===== config.mk =====
export PLATFORM = asap7
export DESIGN_NAME = l1_cache_nway_control
export DESIGN_NICKNAME = d
export VERILOG_FILES = /design/src/rtl/l1_cache_nway_control.sv
export SDC_FILE = /design/constraint.sdc
export NUM_CORES = 1
export LEC_CHECK = 0
export BUFFER_PORTS_ARGS = -buffer_cell BUFx2_ASAP7_75t_R
export CORE_UTILIZATION = 40
export CORNER = BC
export DETAILED_ROUTE_END_ITERATION = 16
export HOLD_SLACK_MARGIN = 5.0
export PLACE_DENSITY = 0.76
export SLEW_MARGIN = 20
export SYNTH_ARGS = -nofsm -noshare
export SYNTH_HDL_FRONTEND = slang
export SYNTH_SLANG_ARGS = --single-unit

===== constraint.sdc =====
# times in ps, capacitances in fF
create_clock -name clk -period 400 [get_ports clk]
set_clock_uncertainty 20 [all_clocks]
set_input_delay 120 -clock clk [delete_from_list [all_inputs] [get_ports clk]]
set_output_delay 120 -clock clk [all_outputs]
set_load 0.5 [all_outputs]

===== src/rtl/l1_cache_nway_control.sv =====
// l1_cache_nway_control: N-way L1 cache control FSM (HIT / WRITE_BACK / FILL).
// Define L1_CACHE_PERF_CNT_EN to add saturating hit/miss/write-back counters.
module l1_cache_nway_control #(
    parameter int WAYS  = 4,
    parameter int CNT_W = 32,
    localparam int WB   = $clog2(WAYS)
) (
    input  logic            clk,
    input  logic            rst_n,
    input  logic            mem_read,
    input  logic            mem_write,
    output logic            mem_resp,
    input  logic [WAYS-1:0] hit,
    input  logic [WAYS-1:0] valid,
    input  logic [WAYS-1:0] dirty,
    input  logic [WB-1:0]   lru_way,
    output logic            l2_mem_read,
    output logic            l2_mem_write,
    input  logic            l2_mem_resp,
    output logic            l2_addr_sel,
    output logic [WB-1:0]   victim_way,
    output logic            data_in_mux_sel,
    output logic [WAYS-1:0] dirty_w,
    output logic [WAYS-1:0] valid_w,
    output logic [WAYS-1:0] tag_w,
    output logic [WAYS-1:0] data_w,
    output logic            dirty_val,
    output logic            lru_w,
    output logic [WB-1:0]   lru_upd_way,
    output logic            cache_hit,
    output logic            cache_miss
`ifdef L1_CACHE_PERF_CNT_EN
    ,
    output logic [CNT_W-1:0] hit_count,
    output logic [CNT_W-1:0] miss_count,
    output logic [CNT_W-1:0] wb_count
`endif
);
    typedef enum logic [1:0] {HIT, WRITE_BACK, FILL} state_t;
    state_t          r_state, w_next;
    logic [WB-1:0]   r_victim, w_hit_idx, w_inv_idx, w_victim;
    logic [WAYS-1:0] w_hit_oh, w_vic_oh;
    logic            w_req;

    // Gating the request with rst_n keeps every output at 0 while reset is held.
    assign w_req      = rst_n & (mem_read | mem_write);
    assign w_victim   = &valid ? lru_way : w_inv_idx;
    assign w_hit_oh   = WAYS'(1) << w_hit_idx;
    assign w_vic_oh   = WAYS'(1) << r_victim;
    assign victim_way = r_victim;

    // Downward scan leaves the lowest-index match in place.
    always_comb begin
        w_hit_idx = '0;
        w_inv_idx = '0;
        for (int i = WAYS - 1; i >= 0; i--) begin
            if (hit[i]) w_hit_idx = WB'(i);
            if (!valid[i]) w_inv_idx = WB'(i);
        end
    end

    always_comb begin
        w_next          = r_state;
        mem_resp        = 1'b0;
        cache_hit       = 1'b0;
        cache_miss      = 1'b0;
        lru_w           = 1'b0;
        lru_upd_way     = '0;
        l2_mem_read     = 1'b0;
        l2_mem_write    = 1'b0;
        l2_addr_sel     = 1'b0;
        data_in_mux_sel = 1'b0;
        dirty_val       = 1'b0;
        dirty_w         = '0;
        valid_w         = '0;
        tag_w           = '0;
        data_w          = '0;
        case (r_state)
            HIT: begin
                if (w_req && |hit) begin
                    mem_resp    = 1'b1;
                    cache_hit   = 1'b1;
                    lru_w       = 1'b1;
                    lru_upd_way = w_hit_idx;
                    if (mem_write) begin
                        data_in_mux_sel                  = 1'b1;
                        dirty_val                        = 1'b1;
                        {dirty_w, valid_w, tag_w, data_w} = {4{w_hit_oh}};
                    end
                end else if (w_req) begin
                    cache_miss = 1'b1;
                    w_next     = (valid[w_victim] && dirty[w_victim]) ? WRITE_BACK : FILL;
                end
            end
            WRITE_BACK: begin
                l2_mem_write = 1'b1;
                l2_addr_sel  = 1'b1;
                if (l2_mem_resp) w_next = w_req ? FILL : HIT;
            end
            FILL: begin
                l2_mem_read = 1'b1;
                if (l2_mem_resp) begin
                    w_next = HIT;
                    if (w_req) {dirty_w, valid_w, tag_w, data_w} = {4{w_vic_oh}};
                end
            end
            default: w_next = HIT;
        endcase
    end

    // Victim is latched on the miss, held through L2 traffic, cleared on return to HIT.
    always_ff @(posedge clk or negedge rst_n) begin
        if (!rst_n) begin
            r_state  <= HIT;
            r_victim <= '0;
        end else begin
            r_state  <= w_next;
            r_victim <= (w_next == HIT) ? '0 : (r_state == HIT) ? w_victim : r_victim;
        end
    end

`ifdef L1_CACHE_PERF_CNT_EN
    logic [CNT_W-1:0] r_hit_cnt, r_miss_cnt, r_wb_cnt;

    always_ff @(posedge clk or negedge rst_n) begin
        if (!rst_n) begin
            {r_hit_cnt, r_miss_cnt, r_wb_cnt} <= '0;
        end else begin
            if (cache_hit && !(&r_hit_cnt)) r_hit_cnt <= r_hit_cnt + CNT_W'(1);
            if (cache_miss && !(&r_miss_cnt)) r_miss_cnt <= r_miss_cnt + CNT_W'(1);
            if (cache_miss && w_next == WRITE_BACK && !(&r_wb_cnt)) r_wb_cnt <= r_wb_cnt + CNT_W'(1);
        end
    end

    assign hit_count  = r_hit_cnt;
    assign miss_count = r_miss_cnt;
    assign wb_count   = r_wb_cnt;
`else
    logic w_unused_cnt_w;
    assign w_unused_cnt_w = CNT_W > 0;
`endif
endmodule


Word-level counts from Yosys, hierarchy flattened
Cells that the tools add are included.

Equal/unequal tests: 2. Muxes and demuxes: 39. Order comparisons: 1. Bitwise gates (word level): 2. Reduce and logical (&&, ||, !) cells: 7. Shift operators: 2.

Operators with widths (number): $mux 2 (19); $mux 4 (4); $mux 1 (12); $pmux 4 s2 (1); $shl 1x2->4 const A (2); $pmux 2 s3 (1); $bmux 1 s2 (2); $logic_not 2->1 (2); $reduce_and 4->1 (1); $reduce_or 4->1 (1); $lt 2x3->1 const B (1); $eq 2x1->1 const B (1); $eq 2x2->1 const B (1); $logic_and 1x1->1 (2); $reduce_bool 2->1 (1); $and 1x1->1 (1); $or 1x1->1 (1).

Register bits after elaboration: 4. Input port bits: 19. Output and inout port bits: 29. Logic and storage cells: 55.

Longest topological paths before layout
Gate-level depths: netlist of the first run.

Depth after elaboration: 14. Gate-level depth with buffers: 6. Gate-level depth less buffers: 5.

Worst setup path before layout of the first run
Ideal clock, no wire load.

Kind: input to output. From: in rst_n. To: out dirty_w[3]. Slack: 21.0 ps. Stages: 6. Data arrival time: 239.0 ps. Required time: 260.0 ps. Path buffers: 1. Path through: OA21x2 AND3x1 AND3x1 AND4x1 AO21x1 BUFx2.

Longest elaborated chain between the ends: 4. Elaborated cells between the ends (all ways): 6. Classes of those cells: mux (4); bitwise (1); reduce/logical (1).

Ends and longest elaborated chain: start: declaration (line 9) `input logic rst_n,`; $and 1x1->1 (*) (line 46) `assign w_req = rst_n & (mem_read | mem_write);`; $mux 4 / $logic_and 1x1->1 (equally long branches); $mux 4, on equally long branches; $pmux 4 s2 (*); end: declaration (line 23) `output logic [WAYS-1:0] dirty_w,`.

Mark *: on every way between the ends. The rest lies on a longest branch, timed or not.

Worst setup path in the final report of the first run
From: in mem_write. To: out data_w[3].

Longest elaborated chain between the ends: 5. Elaborated cells between the ends (all ways): 8. Classes of those cells: mux (5); bitwise (2); reduce/logical (1).

Ends and longest elaborated chain: start: declaration (line 11) `input logic mem_write,`; $or 1x1->1 (line 46); $and 1x1->1 (line 46); $mux 4 / $logic_and 1x1->1 (equally long branches) (line 104, 80); $mux 4, on equally long branches (line 102, 80); $pmux 4 s2 (*) (line 78) `case (r_state)`; end: declaration (line 26) `output logic [WAYS-1:0] data_w,`.

Marks and branches as above.

==> results.json, run 1 <==
{
  "run_status": "completed",
  "cp-start-kind": "primary input",
  "fin_setup_tns_ps": 0,
  "fin_cells": 151,
  "relSlewSlack_pct": 89.3,
  "r2r-end": "victim_way[0]",
  "postCtsSetupRepairBufs": 0,
  "drt-total-wl_microns": 199,
  "ant_nets": 0,
  "holdWs_ps": 20.9,
  "cts-resized-gates": 0,
  "track_usage_pct": 6.13,
  "grt_max_degree": 6,
  "drc": 0,
  "worst_ep_required_time_ps": 260,
  "utilization_pct": 61.7,
  "critPathArrivalTime_ps": 251,
  "period_share_pct": 97.8,
  "pin_count": 48,
  "die_h_microns": 6.47,
  "regArea_sq_um": 1.52,
  "overflow": 0,
  "ir_worst_vdd_mv": 0.961,
  "hold_viol": 0,
  "yosysUniqueCellTypes": 19,
  "hold_depth": 1,
  "cts-root-buf": "BUFx2",
  "clock.fmax_mhz": 2560,
  "p_leak_uw": 0.00674,
  "p_per_area_nw_per_um2": 3980,
  "multi_input_area_sq_um": 4.75,
  "synthCells": 79,
  "holdBufCountCts": 0,
  "grt_pass1_wl_microns": 336,
  "cts_tree": "built",
  "slew_violations": 0,
  "yosysTopAreaCell": "DFFASRHQNx1",
  "layout_commonest_cell": "BUFx2",
  "place.gp.congestion": 0.484,
  "vias": 829,
  "setup_viol": 0,
  "cts_max_level": 1,
  "die_w_microns": 6.47,
  "cts_sinks": 4,
  "cts_max_path_buffers": 2,
  "path_max_fanout": 4,
  "initial_core_util_pct": 41.8,
  "die_area_sq_um": 41.9,
  "clkTransAtPathRegs_ps": 7,
  "endpoint_kind": "output port",
  "most-common-layout-cells": "BUFx2 (50), INVx1 (12), AND3x1 (7)",
  "hp-class": "reg2reg",
  "path_class": "in2out",
  "wl_per_cell_microns": 1.32,
  "tightest_slew_ps": 34.3,
  "async_reset_ff_share_pct": 100,
  "rows": 16,
  "cts_buffers": 3,
  "ys_ff_latch": 4,
  "cap_viol_max_count": 0,
  "grt_pass1_vias": 853,
  "reg2reg_depth": 5,
  "fillerInstances": 118,
  "rsz0062_at_grt": "no",
  "synth_ff_type": "DFFASRHQNx1",
  "synth_top_cell_area_share_pct": 18.9,
  "yosys_warnings": 1,
  "drt-vias-per-instance": 5.49,
  "portBuffers": 47,
  "syn_avg_cell_area_sq_um": 0.101,
  "drtPass1Iterations": 2,
  "r2r_start": "r_state[0]",
  "fin_crit_ps": 391,
  "hold_end": "victim_way[0]",
  "hpwl_microns": 188,
  "rrSetupSlack_ps": 201,
  "diodes": 0,
  "syn-cell-area_sq_um": 8.00,
  "placedCellCount": 148,
  "drive_gt1_share_pct": 58.0,
  "worstHoldStart": "victim_way[0]",
  "drt_iter0_markers": 7,
  "nets": 140,
  "synth.yosys.seq_area_share_pct": 18.9,
  "area_growth_pct": 47.5,
  "synth_area_leaders": "DFFASRHQNx1 (19%), BUFx2 (15%), AND3x1 (7.7%)",
  "core_area_sq_um": 19.1,
  "clk_latency_ps": 25
}
==> per-stage QoR <==
step	instance area, sq um	power (uW)	worst slack (ps)
CTS	11.8	47.3	9.21
global route	11.8	49.1	5.38
finish	11.8	47.0	8.91
global placement	11.6	31.4	11.9
detailed placement	11.6	31.5	9.08
floorplan	8.14	21.4	21.0
==> power breakdown <==
part	total, uW	switching [uW]	internal [uW]
combinational	22.5	10.5	12.0
clock	15.7	5.81	9.86
sequential	8.81	0.193	8.62
total	47.0	16.5	30.5
==> critical path, stage by stage <==
cell and delay, ps:
BUFx2 15, OA21x2 18, AND3x1 20, AND3x1 21
AND4x1 23, AO21x1 17, BUFx2 15
==> how the worst max path moves through the flow <==
stage | startpoint | endpoint | slack [ps] | depth (start not counted)
5_1_grt | mem_write | data_w[1] | 5 | 7
2_1_floorplan | rst_n | dirty_w[3] | 21 | 6
3_3_place_gp | mem_write | data_w[3] | 12 | 7
3_5_place_dp | mem_write | data_w[3] | 9 | 7
4_1_cts | mem_write | data_w[3] | 9 | 7
6_report | mem_write | data_w[3] | 9 | 7
==> sequential cells by signal, indices dropped and copies added, names as in the netlist <==
| name | flops |
|---|---|
| r_state | 2 |
| victim_way | 2 |
==> area by class of cell <==
| class | instances | share of cell area [%] |
|---|---|---|
| clock buffer | 3 | 1.85 |
| inverter | 12 | 4.44 |
| multi-input combinational | 46 | 40.2 |
| sequential | 4 | 12.8 |
| tap | 32 | 7.90 |
| tie | 4 | 1.48 |
| timing repair buffer | 50 | 31.2 |
==> kinds of logic after synthesis <==
| group | after synthesis | share of synthesized area, % |
|---|---|---|
| DFF | 4 | 18.9 |
| buffers and inverters | 28 | 21.1 |
| and+or+nand+nor | 21 | 24.0 |
| AOI/OAI and AO/OA | 25 | 35.3 |
| other | 1 | 0.546 |
==> synth_stat cells, drive strengths merged, types with 3 or more instances <==
library cell and n:
BUF 16, INV 12, AND3 7, AND2 6
AO21 5, AO32 4, DFFASRHQN 4, OA211 4
OA21 4, OAI21 4, OR4 3
==> routing by layer <==
layer	wire (microns)	vias to the layer above	share of wire (%)	track usage, %
M7	0	-	0	0
M4	18	22	9.0	1.90
M2	70	410	35	11.6
M5	16	0	8.0	4.20
M1	-	341	-	-
M6	0	0	0	0
M3	94	56	47	12.4
(Power assumes the default switching activity.)
==> run 2, diff against run 1 <==
- SETUP_SLACK_MARGIN: not set -> 30.0
==> run 2 against run 1 <==
Clock-buffer cell count is the same. Design area grew 8.4%. Die area is the same. Sequential share of layout area shrank 0.99 points. Critical endpoint unchanged. Hold slack gained 2.0 ps. Flip-flop and latch count is the same. Total power grew 6.3%. Core utilization grew 5.2 points. Critical path type unchanged.
==> results.json, run 2 (same netlist as run 1, synthesis figures left out) <==
{
  "die_area_sq_um": 41.9,
  "slowest_delay_ps": 22,
  "cts_buffers": 3,
  "cts-root-buf": "BUFx2",
  "endpoint_kind": "output port",
  "grt_pass1_wl_microns": 345,
  "portBuffers": 47,
  "cts_max_level": 1,
  "layout_commonest_cell": "BUFx2",
  "cts_sinks": 4,
  "initial_core_util_pct": 41.8,
  "wl_per_cell_microns": 1.43,
  "rows": 16,
  "clk_latency_ps": 25,
  "path_max_fanout": 5,
  "pwr-share-comb_pct": 51.1,
  "area_growth_pct": 59.9,
  "die_w_microns": 6.47,
  "pwr-share-clk_pct": 31.2,
  "core_area_sq_um": 19.1,
  "period_share_pct": 94.5,
  "drt_iter0_markers": 30,
  "drive_gt1_share_pct": 61.2,
  "hp-class": "reg2reg",
  "clkTransAtPathRegs_ps": 7,
  "rrSetupSlack_ps": 191,
  "setup_viol": 0,
  "hpwl_microns": 191,
  "cp-start-kind": "primary input",
  "holdBufCountCts": 0,
  "place.gp.congestion": 0.511,
  "track_usage_pct": 6.31,
  "overflow": 0,
  "grt_max_degree": 6,
  "report.power.total_uw": 49.9,
  "p_leak_uw": 0.00803,
  "run_status": "completed",
  "diodes": 0,
  "pin_count": 48,
  "drt-vias-per-instance": 5.67,
  "placed_area_sq_um": 11.7,
  "crit_buf_inv": 2,
  "fin_crit_ps": 378,
  "p_switching_uw": 16.7,
  "cts_max_path_buffers": 2,
  "cts_tree": "built",
  "fin_area_sq_um": 12.8,
  "placedCellCount": 147,
  "swShare_pct": 33.5,
  "cp_cell_sequence": "BUFx6f > OA21x2 > AND3x4 > AND3x4 > AND4x1 > AO21x2 > BUFx3",
  "critPathArrivalTime_ps": 238,
  "tightest_slew_ps": 36.1,
  "p_per_area_nw_per_um2": 3900,
  "cap_viol_max_count": 0,
  "hold_viol": 0,
  "most-common-layout-cells": "BUFx2 (33), BUFx3 (18), INVx1 (12)",
  "fin_cells": 153,
  "rsz0062_at_grt": "yes",
  "clock.fmax_mhz": 2650,
  "slew_violations": 0,
  "path_class": "in2out",
  "drt-total-wl_microns": 219,
  "fin_setup_tns_ps": 0,
  "worst_ep_required_time_ps": 260,
  "timing.critical_path.mode_cell": "AND3x4",
  "critical_path.slowest_cell": "AND3x4",
  "relSlewSlack_pct": 88.7,
  "drtPass1Iterations": 2,
  "drc": 0,
  "ir_worst_vdd_mv": 1.06,
  "nets": 142,
  "internal_power_uw": 33.2,
  "cp_top_family": "simple AND/OR/NAND/NOR gates",
  "vias": 867,
  "fillerInstances": 126,
  "seq_power_share_pct": 17.7,
  "grt_pass1_vias": 870,
  "die_h_microns": 6.47,
  "ant_nets": 0
}
==> run 2: changes by cell type in the layout (fill, tap and decap cells not counted), sizes merged <==
cell | before | now
BUF | 53 | 55
==> run 2: what timing repair did <==
action	CTS	global route
resized for setup	22	4
pin swaps	5	3
endpoints found under the setup margin	13	16
setup buffers	2	1
==> run 2: cell type report <==
| type | count | area [sq um] | area share (%) |
|---|---|---|---|
| Timing Repair Buffer | 52 | 4.43 | 34.6 |
| Multi-Input combinational cell | 46 | 5.00 | 39.1 |
| Sequential cell | 4 | 1.52 | 11.8 |
| Tap cell | 32 | 0.933 | 7.29 |
| Inverter | 12 | 0.525 | 4.10 |
| Clock buffer | 3 | 0.219 | 1.71 |
| Tie cell | 4 | 0.175 | 1.37 |
==> run 2: per-stage QoR <==
| stage | setup WS (ps) | hold slack, ps | utilization, % |
|---|---|---|---|
| 4_1_cts | 22.2 | 22.3 | 65.5 |
| 2_1_floorplan | 30.7 | 19.1 | - |
| 3_5_place_dp | 14.2 | 21.9 | 61.4 |
| 5_1_grt | 18.7 | 23.6 | 66.9 |
| 6_report | 22.1 | 22.8 | 66.9 |
| 3_3_place_gp | 15.1 | 21.3 | 61.4 |
==> run 2: worst paths after layout <==
kind | start | end | depth (start not counted)
worst max-delay path | rst_n | data_w[3] | 7
worst min-delay path | victim_way[0] | victim_way[0] | 1
worst max register to register | r_state[0] | victim_way[1] | 6
worst min register to register | victim_way[0] | victim_way[0] | 1
max in group asynchronous | rst_n | victim_way[0] | 2
min in group asynchronous | rst_n | victim_way[1] | 2
==> run 2: per-layer routing <==
metal,vias to the layer above,wire [microns],global-route usage [%]
M7,-,0,0
M5,0,20,4.61
M1,345,-,-
M2,413,66,10.6
M6,0,0,0
M4,35,20,2.00
M3,74,111,13.7
==> run 2: worst register-to-register path, stage by stage (launching register included) <==
cell and delay, ps:
DFFASRHQNx1 51, INVx1 16, OR4x2 32, BUFx3 18
OA211x2 26, OA21x2 20, OAI22x1 11
==> run 2: power by group through the flow <==
stage,Combinational [uW],Clock [uW],Sequential [uW]
global route,26.5,16.6,8.85
global placement,22.6,0,8.96
finish,25.5,15.6,8.84
detailed placement,22.8,0,8.96
floorplan,13.2,0,8.93
CTS,24.6,15.7,8.84
